--- config.mk ---
export PLATFORM = asap7
export DESIGN_NAME = core_mem_arbiter_flat
export DESIGN_NICKNAME = d
export VERILOG_FILES = /design/src/rtl/core_mem_arbiter_if.sv /design/src/rtl/core_mem_arbiter.sv /design/src/flat_wrapper.sv
export SDC_FILE = /design/constraint.sdc
export NUM_CORES = 1
export LEC_CHECK = 0
export BUFFER_PORTS_ARGS = -buffer_cell BUFx2_ASAP7_75t_R
export CAP_MARGIN = 15
export CORE_MARGIN = 1
export CORE_UTILIZATION = 55
export CORNER = BC
export CTS_BUF_LIST = BUFx8_ASAP7_75t_R
export DETAILED_ROUTE_END_ITERATION = 6
export PLACE_DENSITY = 0.85
export SETUP_SLACK_MARGIN = 10.0
export SYNTH_ARGS = -nofsm -noshare
export SYNTH_HDL_FRONTEND = slang
export SYNTH_SLANG_ARGS = --single-unit
--- constraint.sdc ---
# times in ps, capacitances in fF
create_clock -name clk -period 1500 [get_ports clk]
set_input_delay 225 -clock clk [delete_from_list [all_inputs] [get_ports clk]]
set_output_delay 225 -clock clk [all_outputs]
set_load 5 [all_outputs]
--- src/rtl/core_mem_arbiter_if.sv ---
// Core-side requester ports and AHB-Lite master port of the memory arbiter.
interface core_mem_arbiter_if #(
  parameter int unsigned ADDR_W = 32,
  parameter int unsigned DATA_W = 32
);
  // Instruction fetch port
  logic              i_req;
  logic [ADDR_W-1:0] i_addr;
  logic              i_ack;
  logic [DATA_W-1:0] i_rdata;
  logic              i_err;
  // Load/store data port
  logic              d_req;
  logic              d_we;
  logic [1:0]        d_size;
  logic [ADDR_W-1:0] d_addr;
  logic [DATA_W-1:0] d_wdata;
  logic              d_ack;
  logic [DATA_W-1:0] d_rdata;
  logic              d_err;
  // AHB-Lite master port
  logic [ADDR_W-1:0] HADDR;
  logic [1:0]        HTRANS;
  logic              HWRITE;
  logic [2:0]        HSIZE;
  logic [DATA_W-1:0] HWDATA;
  logic [DATA_W-1:0] HRDATA;
  logic              HREADY;
  logic              HRESP;

  // Arbiter view
  modport slave (
    input  i_req, i_addr, d_req, d_we, d_size, d_addr, d_wdata,
    input  HRDATA, HREADY, HRESP,
    output i_ack, i_rdata, i_err, d_ack, d_rdata, d_err,
    output HADDR, HTRANS, HWRITE, HSIZE, HWDATA
  );

  // Core + bus environment view
  modport master (
    output i_req, i_addr, d_req, d_we, d_size, d_addr, d_wdata,
    output HRDATA, HREADY, HRESP,
    input  i_ack, i_rdata, i_err, d_ack, d_rdata, d_err,
    input  HADDR, HTRANS, HWRITE, HSIZE, HWDATA
  );
endinterface

--- src/rtl/core_mem_arbiter.sv ---
// Shares one non-pipelined AHB-Lite master between fetch and load/store ports.
module core_mem_arbiter #(
  parameter int unsigned ADDR_W = 32,
  parameter int unsigned DATA_W = 32,
  parameter bit          RR_EN  = 1'b1
) (
  input  logic            clk,
  input  logic            reset,
  core_mem_arbiter_if.slave bus
);

  typedef enum logic [1:0] {
    S_IDLE = 2'd0,
    S_ADDR = 2'd1,
    S_DATA = 2'd2,
    S_RESP = 2'd3
  } state_t;

  localparam logic [1:0] HTRANS_IDLE   = 2'b00;
  localparam logic [1:0] HTRANS_NONSEQ = 2'b10;
  localparam logic [2:0] HSIZE_WORD    = 3'b010;

  state_t            r_state;
  state_t            w_state_nxt;

  logic              w_grant;
  logic              w_sel_d;
  logic [1:0]        w_htrans_nxt;
  logic              w_i_ack_nxt;
  logic              w_d_ack_nxt;
  logic              w_hwdata_ld;
  logic              w_capture;

  logic              r_owner_d;
  logic              r_last_d;
  logic [DATA_W-1:0] r_wdata;
  logic [ADDR_W-1:0] r_haddr;
  logic [1:0]        r_htrans;
  logic              r_hwrite;
  logic [2:0]        r_hsize;
  logic [DATA_W-1:0] r_hwdata;
  logic              r_i_ack;
  logic              r_d_ack;
  logic [DATA_W-1:0] r_i_rdata;
  logic [DATA_W-1:0] r_d_rdata;
  logic              r_i_err;
  logic              r_d_err;

  // Grant only from IDLE; on a tie pick data unless round-robin says fetch's turn
  assign w_grant = (r_state == S_IDLE) && (bus.i_req || bus.d_req);
  assign w_sel_d = bus.d_req && (!bus.i_req || !RR_EN || !r_last_d);

  // State register
  always_ff @(posedge clk or posedge reset) begin
    if (reset) r_state <= S_IDLE;
    else       r_state <= w_state_nxt;
  end

  // Next-state logic: one transfer per grant, HREADY advances each phase
  always_comb begin
    w_state_nxt = r_state;
    case (r_state)
      S_IDLE:  if (w_grant)     w_state_nxt = S_ADDR;
      S_ADDR:  if (bus.HREADY)  w_state_nxt = S_DATA;
      S_DATA:  if (bus.HREADY)  w_state_nxt = S_RESP;
      S_RESP:                   w_state_nxt = S_IDLE;
      default:                  w_state_nxt = S_IDLE;
    endcase
  end

  // Output logic: next values of the registered bus/ack outputs
  always_comb begin
    w_htrans_nxt = HTRANS_IDLE;
    w_i_ack_nxt  = 1'b0;
    w_d_ack_nxt  = 1'b0;
    w_hwdata_ld  = 1'b0;
    w_capture    = 1'b0;
    case (r_state)
      S_IDLE: if (w_grant) w_htrans_nxt = HTRANS_NONSEQ;
      S_ADDR: begin
        if (!bus.HREADY) w_htrans_nxt = HTRANS_NONSEQ;
        else             w_hwdata_ld  = r_hwrite;
      end
      S_DATA: begin
        if (bus.HREADY) begin
          w_capture   = 1'b1;
          w_i_ack_nxt = !r_owner_d;
          w_d_ack_nxt = r_owner_d;
        end
      end
      default: ;
    endcase
  end

  // Control outputs and arbitration history
  always_ff @(posedge clk or posedge reset) begin
    if (reset) begin
      r_htrans  <= HTRANS_IDLE;
      r_i_ack   <= 1'b0;
      r_d_ack   <= 1'b0;
      r_owner_d <= 1'b0;
      r_last_d  <= 1'b1;
    end else begin
      r_htrans <= w_htrans_nxt;
      r_i_ack  <= w_i_ack_nxt;
      r_d_ack  <= w_d_ack_nxt;
      if (w_grant) begin
        r_owner_d <= w_sel_d;
        r_last_d  <= w_sel_d;
      end
    end
  end

  // Transfer attributes latched at grant, write data, and response capture
  always_ff @(posedge clk or posedge reset) begin
    if (reset) begin
      r_haddr   <= '0;
      r_hwrite  <= 1'b0;
      r_hsize   <= 3'b000;
      r_wdata   <= '0;
      r_hwdata  <= '0;
      r_i_rdata <= '0;
      r_d_rdata <= '0;
      r_i_err   <= 1'b0;
      r_d_err   <= 1'b0;
    end else begin
      if (w_grant) begin
        r_haddr  <= w_sel_d ? bus.d_addr : bus.i_addr;
        r_hwrite <= w_sel_d && bus.d_we;
        r_hsize  <= w_sel_d ? {1'b0, bus.d_size} : HSIZE_WORD;
        r_wdata  <= bus.d_wdata;
      end
      if (w_hwdata_ld) r_hwdata <= r_wdata;
      if (w_capture) begin
        if (r_owner_d) begin
          r_d_err <= bus.HRESP;
          if (!r_hwrite) r_d_rdata <= bus.HRDATA;
        end else begin
          r_i_err   <= bus.HRESP;
          r_i_rdata <= bus.HRDATA;
        end
      end
    end
  end

  assign bus.HADDR   = r_haddr;
  assign bus.HTRANS  = r_htrans;
  assign bus.HWRITE  = r_hwrite;
  assign bus.HSIZE   = r_hsize;
  assign bus.HWDATA  = r_hwdata;
  assign bus.i_ack   = r_i_ack;
  assign bus.i_rdata = r_i_rdata;
  assign bus.i_err   = r_i_err;
  assign bus.d_ack   = r_d_ack;
  assign bus.d_rdata = r_d_rdata;
  assign bus.d_err   = r_d_err;

endmodule

--- src/flat_wrapper.sv ---
// flat-port wrapper written by rule: the top's interface ports become plain ports
module core_mem_arbiter_flat 
#(
  parameter int unsigned ADDR_W = 32,
  parameter int unsigned DATA_W = 32,
  parameter bit          RR_EN  = 1'b1
)
  (clk, reset, bus_i_req, bus_i_addr, bus_d_req, bus_d_we, bus_d_size, bus_d_addr, bus_d_wdata, bus_HRDATA, bus_HREADY, bus_HRESP, bus_i_ack, bus_i_rdata, bus_i_err, bus_d_ack, bus_d_rdata, bus_d_err, bus_HADDR, bus_HTRANS, bus_HWRITE, bus_HSIZE, bus_HWDATA);
  core_mem_arbiter_if #(.ADDR_W(ADDR_W), .DATA_W(DATA_W)) bus_i ();
  input  logic clk;
  input  logic reset;
  input wire logic [$bits(bus_i.i_req)-1:0] bus_i_req;
  input wire logic [$bits(bus_i.i_addr)-1:0] bus_i_addr;
  input wire logic [$bits(bus_i.d_req)-1:0] bus_d_req;
  input wire logic [$bits(bus_i.d_we)-1:0] bus_d_we;
  input wire logic [$bits(bus_i.d_size)-1:0] bus_d_size;
  input wire logic [$bits(bus_i.d_addr)-1:0] bus_d_addr;
  input wire logic [$bits(bus_i.d_wdata)-1:0] bus_d_wdata;
  input wire logic [$bits(bus_i.HRDATA)-1:0] bus_HRDATA;
  input wire logic [$bits(bus_i.HREADY)-1:0] bus_HREADY;
  input wire logic [$bits(bus_i.HRESP)-1:0] bus_HRESP;
  output wire logic [$bits(bus_i.i_ack)-1:0] bus_i_ack;
  output wire logic [$bits(bus_i.i_rdata)-1:0] bus_i_rdata;
  output wire logic [$bits(bus_i.i_err)-1:0] bus_i_err;
  output wire logic [$bits(bus_i.d_ack)-1:0] bus_d_ack;
  output wire logic [$bits(bus_i.d_rdata)-1:0] bus_d_rdata;
  output wire logic [$bits(bus_i.d_err)-1:0] bus_d_err;
  output wire logic [$bits(bus_i.HADDR)-1:0] bus_HADDR;
  output wire logic [$bits(bus_i.HTRANS)-1:0] bus_HTRANS;
  output wire logic [$bits(bus_i.HWRITE)-1:0] bus_HWRITE;
  output wire logic [$bits(bus_i.HSIZE)-1:0] bus_HSIZE;
  output wire logic [$bits(bus_i.HWDATA)-1:0] bus_HWDATA;
  assign bus_i.i_req = bus_i_req;
  assign bus_i.i_addr = bus_i_addr;
  assign bus_i.d_req = bus_d_req;
  assign bus_i.d_we = bus_d_we;
  assign bus_i.d_size = bus_d_size;
  assign bus_i.d_addr = bus_d_addr;
  assign bus_i.d_wdata = bus_d_wdata;
  assign bus_i.HRDATA = bus_HRDATA;
  assign bus_i.HREADY = bus_HREADY;
  assign bus_i.HRESP = bus_HRESP;
  assign bus_i_ack = bus_i.i_ack;
  assign bus_i_rdata = bus_i.i_rdata;
  assign bus_i_err = bus_i.i_err;
  assign bus_d_ack = bus_i.d_ack;
  assign bus_d_rdata = bus_i.d_rdata;
  assign bus_d_err = bus_i.d_err;
  assign bus_HADDR = bus_i.HADDR;
  assign bus_HTRANS = bus_i.HTRANS;
  assign bus_HWRITE = bus_i.HWRITE;
  assign bus_HSIZE = bus_i.HSIZE;
  assign bus_HWDATA = bus_i.HWDATA;
  core_mem_arbiter #(.ADDR_W(ADDR_W), .DATA_W(DATA_W), .RR_EN(RR_EN)) u_core (.clk(clk), .reset(reset), .bus(bus_i));
endmodule
==> results.sh <==
export IMPL_grt_start_max_net_pins=107
export IMPL_htree_num_levels=4
export IMPL_synth_async_sr_flop_share_pct=100
export IMPL_die_height_um=16.4
export IMPL_clk_latency_ps=48
export IMPL_finish_utilization_pct=71.3
export IMPL_cellPowerDensity_nw_per_um2=6510
export IMPL_placementRows=53
export IMPL_synth_commonest_cells="DFFASRHQNx1_ASAP7_75t_R (172), INVx1_ASAP7_75t_R (144), OA21x2_ASAP7_75t_R (131)"
export IMPL_proportion_of_netlist_area_held_by_the_largest_area_contributor_pct=56.9
export IMPL_fin_area_um2=147
export IMPL_cts_num_sinks=172
export IMPL_antenna_violating_nets_post_route=0
export IMPL_worst_endpoint_arrival_ps=428
export IMPL_cts_max_path_buffers=2
export IMPL_vias_in_the_first_global_route=7518
export IMPL_fin_crit_ps=395
export IMPL_ys_warn_count=1
export IMPL_routed_wl_mm=2.35
export IMPL_tritoncts="done"
export IMPL_finish_net_count=1300
export IMPL_aggregate_global_route_resource_usage_pct=10.6
export IMPL_cts_buffers=17
export IMPL_die_x_um=16.4
export IMPL_critical_path_endpoint_type="flop"
export IMPL_run_status="finished clean"
export IMPL_timing_critical_path_required_ps=1533
export IMPL_placement_cell_area_um2=141
export IMPL_finalWeightedCongestion=0.550
export IMPL_ioPinCount=275
export IMPL_timing_clock_skew_ps=3.69
export IMPL_synth_seq_area_share_pct=56.9
export IMPL_drive_gt1_share_pct=40.9
export IMPL_cap_violations=0
export IMPL_numPortBuffers=272
export IMPL_yosys_top_cells_area="DFFASRHQNx1_ASAP7_75t_R (57%), OA21x2_ASAP7_75t_R (12%), NAND2x1_ASAP7_75t_R (9.8%), INVx1_ASAP7_75t_R (5.5%), AOI22x1_ASAP7_75t_R (4.1%)"
export IMPL_synthSimpleGateAreaFrac_pct=13.3
export IMPL_wl_per_cell_um=1.83
export IMPL_syn2layout_area_growth_pct=27.8
export IMPL_timing_slew_headroom_pct=17.8
export IMPL_grt_pass1_wl_mm=3.65
export IMPL_globalRouteOverflowTotal=0
export IMPL_critical_path_startpoint_type="primary input"
export IMPL_die_area_um2=270
export IMPL_synthAdderAreaFrac_pct=0
export IMPL_cts_hold_buf=0
export IMPL_root_buffer="BUFx8_ASAP7_75t_R"
export IMPL_achievable_frequency_mhz=2530
export IMPL_most_used_standard_cell_by_instance_count_after_synthesis="DFFASRHQNx1_ASAP7_75t_R"
export IMPL_synth_top_area_cell="DFFASRHQNx1_ASAP7_75t_R"
export IMPL_syn_mean_instance_area_um2=0.155
export IMPL_place_hpwl_mm=1.75
export IMPL_synth_seq_cells=172
export IMPL_setup_worst_path_class="primary input to flop"
export IMPL_grt_setup_unrepaired="no"
export IMPL_synthesis_instances=741
export IMPL_critical_path_peak_fanout=64
export IMPL_clk_pin_slew_worst_paths_ps=15
export IMPL_vias=7941
export IMPL_synth_compound_gate_area_share_pct=19.8
export IMPL_nFillCells=1040
export IMPL_synth_cell_type_count=28
export IMPL_initial_standard_cell_utilization_of_the_core_pct=55.8
export IMPL_total_power_uw=954
export IMPL_total_leakage_power_nw=68.2
export IMPL_first_pass_iters=3
export IMPL_post_cts_repair_setup_buffers=0
export IMPL_postSynth_topFlopCell="DFFASRHQNx1_ASAP7_75t_R"
export IMPL_combinational_family_with_the_most_area_after_synthesis="compound AO/OA/AOI/OAI gates"
export IMPL_floorplan_core_area_um2=206
export IMPL_finalHoldViolCount=0
export IMPL_setup_tns_ps=0
export IMPL_hold_path_class="flop to flop"
export IMPL_drt_drc_violations_left=0
export IMPL_drv_slew=0
export IMPL_drt_iter0_markers=261
export IMPL_mappedNetlistArea_um2=115
export IMPL_diodes=0
export IMPL_timing_final_crit_share_pct=26.3
export IMPL_finalSetupViolCount=0
export IMPL_viasPerCell=6.19
export IMPL_timing_worst_slew_pin_value_ps=263
export IMPL_synth_xor_xnor_area_share_pct=0
export IMPL_peakVddDrop_v=0.00192
export IMPL_cts_resized=0
per-layer routing:
| layer | global-route usage, % | wire length, um |
|---|---|---|
| M2 | 23.8 | 762 |
| M3 | 19.6 | 1060 |
| M4 | 5.45 | 371 |
| M5 | 4.08 | 154 |
| M6 | 0 | 0 |
| M7 | 0 | 0 |
per-stage QoR:
stage,setup slack (ps),std cells,hold slack (ps)
after floorplan,829,913,37.1
after global placement,1065,1249,38.1
after detailed placement,1060,1250,38.4
after CTS,1110,1282,38.6
after global routing,1103,1282,39.3
final,1105,1282,38.5
power by group:
group          switching, mW  internal (mW)
clock network         0.0728         0.0594
logic                  0.267          0.195
registers             0.0534          0.307
total                  0.393          0.561
cells in the final DEF (no fill, tap or decap), types with 2 or more instances in the layout:
master and count:
AND3x1_ASAP7_75t_R 2, OR2x2_ASAP7_75t_R 35, NAND2x1_ASAP7_75t_R 128, INVx3_ASAP7_75t_R 2, TIELOx1_ASAP7_75t_R 2, AO32x1_ASAP7_75t_R 5
OAI21x1_ASAP7_75t_R 2, AOI21x1_ASAP7_75t_R 32, INVx5_ASAP7_75t_R 6, DFFASRHQNx1_ASAP7_75t_R 172, INVx4_ASAP7_75t_R 3, BUFx2_ASAP7_75t_R 272
CKINVDCx6p67_ASAP7_75t_R 4, BUFx6f_ASAP7_75t_R 2, AOI22x1_ASAP7_75t_R 32, INVx1_ASAP7_75t_R 145, TIEHIx1_ASAP7_75t_R 172, BUFx8_ASAP7_75t_R 17
OA21x2_ASAP7_75t_R 131
cell type report:
cell class / count / area (um^2) / area share (%)
clock buffer: 17 / 2.97 / 2.03
clock inverter: 15 / 2.60 / 1.77
inverter: 147 / 6.55 / 4.47
multi-input combinational: 375 / 38.0 / 25.9
sequential: 172 / 65.2 / 44.5
tap: 106 / 3.09 / 2.11
tie: 174 / 7.61 / 5.20
timing repair buffer: 276 / 20.5 / 14.0
cells by family (layout without fill, tap and decap cells):
logic type | count (synthesis) | count (layout)
buf+inv | 192 | 455
other cells | 2 | 174
compound gates | 203 | 203
simple gates | 172 | 172
flops | 172 | 172
flip-flops by register name, summed over array words and instances (netlist names):
name	count
u_core.bus.HADDR	32
u_core.bus.HWDATA	32
u_core.bus.d_rdata	32
u_core.bus.i_rdata	32
u_core.r_wdata	32
u_core.bus.HSIZE	2
u_core.r_state	2
u_core.bus.HTRANS	1
u_core.bus.HWRITE	1
u_core.bus.d_ack	1
u_core.bus.d_err	1
u_core.bus.i_ack	1
u_core.bus.i_err	1
u_core.r_last_d	1
u_core.r_owner_d	1
worst max-delay path, stage by stage:
cell                 delay, ps
BUFx2_ASAP7_75t_R           15
INVx1_ASAP7_75t_R           10
OR5x2_ASAP7_75t_R          117
NAND2x1_ASAP7_75t_R         29
OA21x2_ASAP7_75t_R          20
path summary, 6_finish.rpt:
| path | from | endpoint | slack (ps) | depth (start not counted) |
|---|---|---|---|---|
| setup / recovery | bus_HREADY | u_core.bus.d_rdata[16]$_DFFE_PP0P_ | 1105 | 5 |
| hold / removal | u_core.bus.HADDR[20]$_DFFE_PP0P_ | u_core.bus.HADDR[20]$_DFFE_PP0P_ | 39 | 1 |
| setup reg to reg | u_core.r_state[0]$_DFFE_PP0P_ | u_core.bus.HWDATA[24]$_DFFE_PP0P_ | 1236 | 3 |
| hold reg to reg | u_core.bus.HADDR[20]$_DFFE_PP0P_ | u_core.bus.HADDR[20]$_DFFE_PP0P_ | 39 | 1 |
| max in group asynchronous | reset | u_core.r_last_d$_DFFE_PP1P_ | 1120 | 3 |
| min in group asynchronous | reset | u_core.bus.i_rdata[16]$_DFFE_PP0P_ | 199 | 2 |
Power figures use the tool's default switching activity.
